--- config.mk ---
export PLATFORM = asap7
export DESIGN_NAME = mem_arbiter
export DESIGN_NICKNAME = d
export VERILOG_FILES = /design/src/rtl/mem_arbiter.sv
export SDC_FILE = /design/constraint.sdc
export NUM_CORES = 1
export LEC_CHECK = 0
export ABC_AREA = 1
export BUFFER_PORTS_ARGS = -buffer_cell BUFx2_ASAP7_75t_R
export CAP_MARGIN = 20
export CORE_UTILIZATION = 39
export CORNER = WC
export CTS_BUF_LIST = BUFx2_ASAP7_75t_R BUFx4_ASAP7_75t_R BUFx8_ASAP7_75t_R
export CTS_CLUSTER_SIZE = 28
export DETAILED_ROUTE_END_ITERATION = 10
export PLACE_DENSITY = 0.87
export SLEW_MARGIN = 30
export SYNTH_ARGS = -nofsm -noshare
export SYNTH_HDL_FRONTEND = slang
export SYNTH_SLANG_ARGS = --single-unit
--- constraint.sdc ---
# times in ps, capacitances in fF
create_clock -name clk -period 1110 [get_ports clk]
set_clock_uncertainty 5 [all_clocks]
set_input_delay 222 -clock clk [delete_from_list [all_inputs] [get_ports clk]]
set_output_delay 222 -clock clk [all_outputs]
set_load 2 [all_outputs]
--- src/rtl/mem_arbiter.sv ---
// Shares one multi-cycle memory between the I-cache and D-cache refill FSMs.
// Ownership is granted for a whole burst and held until every read it issued has returned.
module mem_arbiter #(
  parameter int MEM_LAT = 4
) (
  input  logic        clk,
  input  logic        rst,
  input  logic        ic_read_req,
  input  logic [15:0] ic_addr,
  output logic        ic_pause,
  output logic        ic_data_vld,
  output logic [15:0] ic_data,
  input  logic        dc_read_req,
  input  logic        dc_wrt,
  input  logic [15:0] dc_addr,
  input  logic [15:0] dc_wdata,
  output logic        dc_pause,
  output logic        dc_data_vld,
  output logic [15:0] dc_data,
  output logic        mem_en,
  output logic        mem_wr,
  output logic [15:0] mem_addr,
  output logic [15:0] mem_wdata,
  input  logic [15:0] mem_data_in,
  input  logic        mem_data_valid
);

  // The 3-bit outstanding counter cannot track more than 7 reads in flight.
  if ((MEM_LAT < 1) || (MEM_LAT > 7)) begin : g_bad_lat
    $error("mem_arbiter: MEM_LAT must be within 1..7");
  end

  localparam logic [1:0] S_IDLE   = 2'd0;
  localparam logic [1:0] S_IC_OWN = 2'd1;
  localparam logic [1:0] S_DC_OWN = 2'd2;
  localparam logic [1:0] S_DRAIN  = 2'd3;

  localparam logic [1:0] OWN_NONE = 2'd0;
  localparam logic [1:0] OWN_IC   = 2'd1;
  localparam logic [1:0] OWN_DC   = 2'd2;

  logic [1:0] state_q, state_d;
  logic [1:0] owner_q, owner_d;
  logic [2:0] out_cnt_q, out_cnt_d;

  logic dc_req;
  logic rd_issue;
  logic rd_ret;

  assign dc_req = dc_read_req | dc_wrt;

  always_comb begin
    mem_en    = 1'b0;
    mem_wr    = 1'b0;
    mem_addr  = 16'h0000;
    mem_wdata = 16'h0000;
    ic_pause  = ic_read_req;
    dc_pause  = dc_req;
    case (state_q)
      S_IC_OWN: begin
        mem_en   = ic_read_req;
        mem_addr = ic_addr;
        ic_pause = 1'b0;
      end
      S_DC_OWN: begin
        mem_en    = dc_req;
        mem_wr    = dc_wrt;
        mem_addr  = dc_addr;
        mem_wdata = dc_wdata;
        dc_pause  = 1'b0;
      end
      default: ;
    endcase
  end

  // A return with nothing outstanding is stale (e.g. issued before a reset) and is dropped.
  assign rd_issue = mem_en & ~mem_wr;
  assign rd_ret   = mem_data_valid & (out_cnt_q != 3'd0);

  assign ic_data_vld = rd_ret & (owner_q == OWN_IC);
  assign dc_data_vld = rd_ret & (owner_q == OWN_DC);
  assign ic_data     = mem_data_in;
  assign dc_data     = mem_data_in;

  always_comb begin
    out_cnt_d = out_cnt_q;
    if (rd_issue && !rd_ret) begin
      out_cnt_d = out_cnt_q + 3'd1;
    end else if (!rd_issue && rd_ret) begin
      out_cnt_d = out_cnt_q - 3'd1;
    end
  end

  always_comb begin
    state_d = state_q;
    owner_d = owner_q;
    case (state_q)
      S_IDLE: begin
        if (dc_req) begin
          state_d = S_DC_OWN;
          owner_d = OWN_DC;
        end else if (ic_read_req) begin
          state_d = S_IC_OWN;
          owner_d = OWN_IC;
        end
      end
      S_IC_OWN: begin
        if (!ic_read_req) begin
          state_d = (out_cnt_d == 3'd0) ? S_IDLE : S_DRAIN;
        end
      end
      S_DC_OWN: begin
        if (!dc_req) begin
          state_d = (out_cnt_d == 3'd0) ? S_IDLE : S_DRAIN;
        end
      end
      S_DRAIN: begin
        if (out_cnt_d == 3'd0) begin
          state_d = S_IDLE;
        end
      end
      default: state_d = S_IDLE;
    endcase
    if (state_d == S_IDLE) begin
      owner_d = OWN_NONE;
    end
  end

  always_ff @(posedge clk) begin
    if (rst) begin
      state_q   <= S_IDLE;
      owner_q   <= OWN_NONE;
      out_cnt_q <= 3'd0;
    end else begin
      state_q   <= state_d;
      owner_q   <= owner_d;
      out_cnt_q <= out_cnt_d;
    end
  end

endmodule
# ---- Word-level counts from Yosys, hierarchy flattened
# Index checks and enable logic that the tools add are counted.
dict set report classes {
  add_sub_neg 2
  eq_ne 5
  mux 17
  n_bitwise 6
  reduce_logical 11
}
# operator n
set ops {}
lappend ops {{16-bit case mux with 2 select lines} 1}
lappend ops {{16-bit two-way mux} 1}
lappend ops {{2-bit two-way mux} 8}
lappend ops {{2-bit case mux with 4 select lines} 1}
lappend ops {{2-bit equality test, second input constant} 3}
lappend ops {{3-bit two-way mux} 2}
lappend ops {{1-bit AND} 4}
lappend ops {{2-bit by 1-bit equality test with 1-bit output, second input constant} 2}
lappend ops {{2-bit logical NOT} 2}
lappend ops {{3-bit by 1-bit adder with 3-bit output, second input constant} 1}
lappend ops {{3-bit logical NOT} 1}
lappend ops {{1-bit two-way mux} 3}
lappend ops {{3-bit nonzero test} 1}
lappend ops {{3-bit by 1-bit subtractor with 3-bit output, second input constant} 1}
lappend ops {{1-bit logical AND} 2}
lappend ops {{1-bit logical NOT} 2}
lappend ops {{1-bit case mux with 2 select lines} 1}
lappend ops {{2-bit AND reduction} 1}
lappend ops {{2-bit nonzero test} 1}
lappend ops {{2-bit OR reduction} 1}
lappend ops {{1-bit NOT} 1}
lappend ops {{1-bit OR} 1}
dict set report word_totals {
  register_bits 7
  input_bits 70
  out_inout_bits 70
  elab_cells 44
}

# ---- Longest topological paths before layout
# Gate-level depths: netlist of the first run.
dict set report depth {
  depth_word 14
  mapped_depth 11
  ltp_nobuf 11
}

# ---- Worst setup path after synthesis of the first run
# OpenSTA, ideal clock, no wires.
dict set report synth_path {
  path_type {input to output}
  start {input mem_data_valid}
  end {output dc_data_vld}
  arrival_ps 343.9
  required_time_ps 883.0
  setup_slack_ps 539.1
  cell_stages 3
  n_path_buf 0
  cell_sequence {OAI21x1 > INVx1 > AND3x1}
}
dict set report synth_between {
  elab_chain_cells 2
}
# item line
set synth_lines {}
lappend synth_lines {{start, declared} 25} ;# input logic mem_data_valid
lappend synth_lines {{1-bit AND} 78} ;# assign rd_ret = mem_data_valid & (out_cnt_q != 3'd0);
lappend synth_lines {{1-bit AND} 81} ;# assign dc_data_vld = rd_ret & (owner_q == OWN_DC);
lappend synth_lines {{end, declared} 18} ;# output logic dc_data_vld,
# Every way passes these cells.

# ---- Worst setup path after layout of the first run
dict set report layout_path {
  start {register state_q[1]}
  end {output mem_addr[11]}
}
dict set report layout_between {
  elab_chain_cells 2
  elab_cells_between_ends 3
  cone_classes {eq/ne: 2; mux: 1}
}
# item line
set layout_lines {}
lappend layout_lines {{start, declared} 42} ;# logic [1:0] state_q, state_d;
lappend layout_lines {{start signal, assigned} 135} ;# state_q <= state_d;
lappend layout_lines {{2-bit equality test / 2-bit by 1-bit equality test with 1-bit output (equally long branches)} 59} ;# case (state_q)
lappend layout_lines {{16-bit case mux with 2 select lines *} 59}
lappend layout_lines {{end, declared} 22} ;# output logic [15:0] mem_addr,
# Every way passes the cells marked *; elsewhere a longest branch is shown, timed or not.

==> results.json, run 1 <==
{
  "numCtsBuffers": 3,
  "clkTransAtPathRegs_ps": 24,
  "cts_buffer_depth": 2,
  "grtUsageTotal": 0.0683,
  "diodes": 0,
  "place.gp.congestion": 0.518,
  "power.density_mw_per_mm2": 3010,
  "synthCells": 152,
  "cts_setup_buffers": 0,
  "grt_overflow": 0,
  "drc": 0,
  "cts_resized": 0,
  "dp_hpwl_um": 342,
  "seqPwrFrac": 0.201,
  "outcome": "completed",
  "r2r-end": "owner_q[1]",
  "drtIter0Drc": 7,
  "first_global_vias": 1353,
  "setup_viol_count_final": 0,
  "maxCapViolCount": 0,
  "tightest_slew_ps": 153,
  "final_common_cell": "BUFx2",
  "postRouteAntennaNets": 0,
  "drt_first_pass_iters": 3,
  "r2r_cells": 11,
  "drv_slew": 0,
  "wl_m2_um": 126,
  "grt_pass1_wl_um": 605,
  "grt_max_degree": 20,
  "die_h_um": 8.26,
  "clk_latency_ps": 54,
  "cts_hold_buf": 0,
  "ys_warn_count": 1,
  "rsz0062_at_grt": "false",
  "p_clk_frac": 0.080,
  "row_count": 22,
  "portBuffers": 91,
  "cts_tree": "built",
  "avgSynthCellArea_um2": 0.100,
  "crit_path_start": "state_q[1]",
  "pre_cts_ws_ps": 477,
  "synth_seq_area_share": 0.134,
  "final.min_clock_period_ps": 677,
  "crit_path_start_kind": "flip-flop",
  "root_buffer": "BUFx2",
  "core_area_um2": 36.9,
  "p_int_mw": 0.0317,
  "ys_ff_latch": 7,
  "syn_area_um2": 15.3,
  "p_sw_frac": 0.488,
  "initial_core_util": 0.414,
  "post-route-period-util": 0.610,
  "rrSetupSlack_ps": 589,
  "nets": 281,
  "crit_fanout": 19,
  "max_freq_mhz": 1480,
  "cp-end-kind": "primary output",
  "vias": 1429,
  "ctsHtreeMaxLevel": 1,
  "min_path_type": "flip-flop to flip-flop",
  "hp-start": "owner_q[1]",
  "combPwrFrac": 0.719,
  "top_layer_used": "M6",
  "power.switching_mw": 0.0305,
  "wl_per_cell_um": 1.55,
  "p_leak_nw": 245,
  "dr_wl_m4_um": 65,
  "ioPinCount": 140,
  "worst_slack_ps": 433,
  "path_cells": "INVx2, NOR2x1, AO22x1, BUFx2",
  "critical_path.top_delay_family": "flip-flops",
  "crit_path_max_incr_delay_ps": 122,
  "cts_sinks": 7,
  "drive_above_1_share": 0.514,
  "layout_common_cells": "BUFx2 (95), AND3x1 (21), INVx1 (19), AO22x1 (16), OAI21x1 (10)",
  "path_class": "flip-flop to primary output",
  "ir_drop_v": 0.000780,
  "vias_per_cell": 5.63,
  "fin_tns_setup_ps": 0,
  "area_delta_synth_final_pct": 36.1,
  "worst-path-buf-inv": 2,
  "worstReg2RegStart": "state_q[0]",
  "synth_fp_nets": 222,
  "routed_wirelength_um": 394,
  "slowest_stage": "DFFHQNx1",
  "critPathRequiredTime_ps": 883,
  "wl_m3_um": 142,
  "finalHoldViolations": 0,
  "die_area_um2": 68.2,
  "whs_endpoint": "owner_q[1]",
  "hold_depth": 2,
  "die_x_um": 8.26,
  "ys_types": 20,
  "arrival_ps": 450,
  "slew-limit-headroom": 0.523
}
==> synthesized netlist by cell type <==
library cell	number	area share
BUFx2	37	0.18
AND2x2	3	0.017
INVx2	2	0.0076
NAND2x1	6	0.034
AOI21x1	8	0.061
AO21x1	3	0.017
AO22x1	16	0.14
OAI21x1	10	0.076
OA21x2	1	0.0067
NAND3x1	4	0.042
XOR2x2	1	0.011
NOR2x1	8	0.046
INVx3	1	0.0048
DFFHQNx1	7	0.13
BUFx6f	1	0.0096
INVx1	19	0.054
AND3x1	21	0.12
NOR2x2	2	0.019
NOR3x2	1	0.019
BUFx3	1	0.0057
==> layer usage <==
| layer | vias up | global-route usage |
|---|---|---|
| M1 | 589 | - |
| M2 | 634 | 0.142 |
| M3 | 114 | 0.116 |
| M4 | 83 | 0.0393 |
| M5 | 9 | 0.0387 |
| M6 | 0 | 0.00680 |
| M7 | - | 0 |
==> worst max path at each step <==
stage                         to  slack, ps  cells past startpoint
floorplan            dc_data_vld        539                      3
global placement     dc_data_vld        479                      5
detailed placement   ic_data_vld        477                      5
CTS                 mem_addr[11]        431                      4
global route         mem_addr[6]        412                      4
finish              mem_addr[11]        433                      4
==> logic make-up (layout without fill, tap and decap cells) <==
logic type / after synthesis / in the layout / share of synthesized area
XOR/XNOR: 1 / 1 / 0.0105
AO/OA/AOI/OAI: 38 / 38 / 0.299
buffers and inverters: 61 / 119 / 0.259
AND/OR/NAND/NOR: 45 / 45 / 0.298
flip-flops: 7 / 7 / 0.134
==> through the flow <==
step                instances  total power, mW   util  hold slack, ps  cell area, um2
floorplan                 152           0.0487      -            95.5            15.3
global placement          248           0.0566  0.549             100            20.3
detailed placement        250           0.0580  0.555             101            20.5
CTS                       254           0.0629  0.563             103            20.8
global route              254           0.0654  0.563             107            20.8
finish                    254           0.0625  0.563             103            20.8
==> tightest hold or removal path: stages, from the launching register on <==
cell and delay, ps:
DFFHQNx1 82, AO21x1 35, AOI21x1 13
==> area by class of cell <==
cell class	instances	area, um2
Fill cell	226	16.1
Multi-Input combinational cell	84	9.27
Timing Repair Buffer	93	6.87
Sequential cell	7	2.04
Tap cell	44	1.28
Inverter	22	1.02
Clock buffer	4	0.292
==> power by group through the flow <==
stage / clock network, mW / logic [mW] / registers, mW
detailed placement: 0 / 0.0451 / 0.0128
CTS: 0.00500 / 0.0453 / 0.0126
global route: 0.00521 / 0.0474 / 0.0127
global placement: 0 / 0.0430 / 0.0137
finish: 0.00499 / 0.0449 / 0.0125
floorplan: 0 / 0.0377 / 0.0109
==> flip-flops by register name, summed over array words and instances (netlist names) <==
name,count
out_cnt_q,3
owner_q,2
state_q,2
Note: power is estimated with default switching activity, not from simulation.
==> run 2: changes to the inputs <==
--- a/config.mk
+++ b/config.mk
@@ -8,12 +8,12 @@
 export ABC_AREA = 1
 export BUFFER_PORTS_ARGS = -buffer_cell BUFx2_ASAP7_75t_R
 export CAP_MARGIN = 20
-export CORE_UTILIZATION = 39
+export CORE_UTILIZATION = 37
 export CORNER = WC
 export CTS_BUF_LIST = BUFx2_ASAP7_75t_R BUFx4_ASAP7_75t_R BUFx8_ASAP7_75t_R
 export CTS_CLUSTER_SIZE = 28
 export DETAILED_ROUTE_END_ITERATION = 10
-export PLACE_DENSITY = 0.87
+export PLACE_DENSITY = 0.83
 export SLEW_MARGIN = 30
 export SYNTH_ARGS = -nofsm -noshare
 export SYNTH_HDL_FRONTEND = slang
==> constraint.sdc (replaced) <==
# times in ps, capacitances in fF
create_clock -name clk -period 650 [get_ports clk]
set_clock_uncertainty 5 [all_clocks]
set_input_delay 130 -clock clk [delete_from_list [all_inputs] [get_ports clk]]
set_output_delay 130 -clock clk [all_outputs]
set_load 2 [all_outputs]
==> results.json, run 2 (same netlist as run 1, synthesis figures left out) <==
{
  "top_register": "out_cnt_q",
  "cts_sinks": 7,
  "routed_wirelength_um": 382,
  "drt_first_pass_iters": 2,
  "row_count": 23,
  "die_x_um": 8.42,
  "cts_setup_buffers": 0,
  "worst-path-buf-inv": 2,
  "initial_core_util": 0.386,
  "gr-max-usage-layer": "M2",
  "critical_path.top_delay_family": "flip-flops",
  "first_global_vias": 1382,
  "rsz0062_at_grt": "false",
  "grt_pass1_wl_um": 577,
  "die_area_um2": 70.9,
  "cts_buffer_depth": 2,
  "crit_path_max_incr_delay_ps": 122,
  "diodes": 0,
  "tightest_slew_ps": 152,
  "vias": 1439,
  "power.density_mw_per_mm2": 5080,
  "multi_input_area_um2": 9.27,
  "fillCellCount": 231,
  "vias_per_cell": 5.64,
  "maxCapViolCount": 0,
  "drtIter0Drc": 17,
  "outcome": "completed",
  "ir_drop_v": 0.00156,
  "place.gp.congestion": 0.551,
  "final.min_clock_period_ps": 583,
  "min_path_type": "input port to flip-flop",
  "dp_hpwl_um": 334,
  "portBuffers": 91,
  "crit_fanout": 19,
  "area.sequential_um2": 2.04,
  "drive_above_1_share": 0.512,
  "path_cells": "INVx2, NOR2x1, AO22x1, BUFx2",
  "use_m3": 0.105,
  "cts_hold_buf": 0,
  "cp-end-kind": "primary output",
  "crit_path_start_kind": "flip-flop",
  "slowest_stage": "DFFHQNx1",
  "postRouteAntennaNets": 0,
  "grt_overflow": 0,
  "dpl.cell_count": 251,
  "setup_viol_count_final": 0,
  "finalHoldViolations": 0,
  "cts_resized": 0,
  "grt_max_degree": 20,
  "max_freq_mhz": 1710,
  "top_regs": "out_cnt_q x3, owner_q x2, state_q x2",
  "layout_common_cells": "BUFx2 (96), AND3x1 (21), INVx1 (19), AO22x1 (16), OAI21x1 (10)",
  "largest_reg_flops": 3,
  "clk_latency_ps": 54,
  "final_common_cell": "BUFx2",
  "die_h_um": 8.42,
  "use_m2": 0.136,
  "area_delta_synth_final_pct": 35.4,
  "fin_tns_setup_ps": 0,
  "clkTransAtPathRegs_ps": 23,
  "path_class": "flip-flop to primary output",
  "core_area_um2": 39.6,
  "nets": 280,
  "drc": 0,
  "wl_per_cell_um": 1.50,
  "ctsHtreeMaxLevel": 1,
  "grtUsageTotal": 0.0631,
  "slew-limit-headroom": 0.526,
  "numCtsBuffers": 3,
  "critPathRequiredTime_ps": 515,
  "drv_slew": 0,
  "ioPinCount": 140,
  "post-route-period-util": 0.897,
  "finalNonFillerCells": 255,
  "root_buffer": "BUFx2",
  "use_m4": 0.0258,
  "cts_tree": "built",
  "arrival_ps": 448,
  "p_leak_nw": 241
}
-- run 2: routing by layer --
metal	share of wire	wire, um
M2	0.35	135
M7	0	0
M4	0.14	52
M3	0.35	132
M6	0.013	5
M5	0.14	55
-- run 2: where the power goes --
group | leakage, nW | internal [mW] | switching, mW
clock | 3.77 | 0.00481 | 0.00362
sequential | 19.4 | 0.0158 | 0.00530
combinational | 218 | 0.0326 | 0.0426
-- run 2: path summary, 6_finish.rpt --
path / startpoint / to / slack (ps) / depth (start not counted)
setup / recovery: state_q[1] / mem_addr[6] / 67 / 4
setup reg to reg: state_q[1] / owner_q[0] / 137 / 10
hold reg to reg: owner_q[0] / owner_q[0] / 102 / 3
hold / removal: rst / out_cnt_q[1] / 87 / 2
-- run 2: layout make-up --
cell class	count	area share
multi-input combinational	84	0.449
timing repair buffer	92	0.324
sequential	7	0.0987
tap	46	0.0649
inverter	22	0.0494
clock buffer	4	0.0141
-- run 2: worst reg2reg max path, stage delays in order, from the launching register on --
cell and delay (ps):
DFFHQNx1 124, NOR2x2 69, NAND2x1 49, AOI21x1 48, NAND2x1 47, INVx2 22, OAI21x1 27, AOI21x1 29
AOI21x1 23, OAI21x1 26, AOI21x1 23
-- run 2: metrics by stage --
stage | worst slack (ps) | power, mW | area [um2] | utilization | hold slack, ps
4_1_cts | 67.7 | 0.106 | 20.7 | 0.522 | 87.2
5_1_grt | 52.7 | 0.110 | 20.7 | 0.522 | 85.3
3_3_place_gp | 134 | 0.0969 | 20.4 | 0.515 | 99.6
6_report | 66.9 | 0.105 | 20.7 | 0.522 | 87.3
3_5_place_dp | 129 | 0.0975 | 20.4 | 0.515 | 102
2_1_floorplan | 193 | 0.0830 | 15.3 | - | 95.5
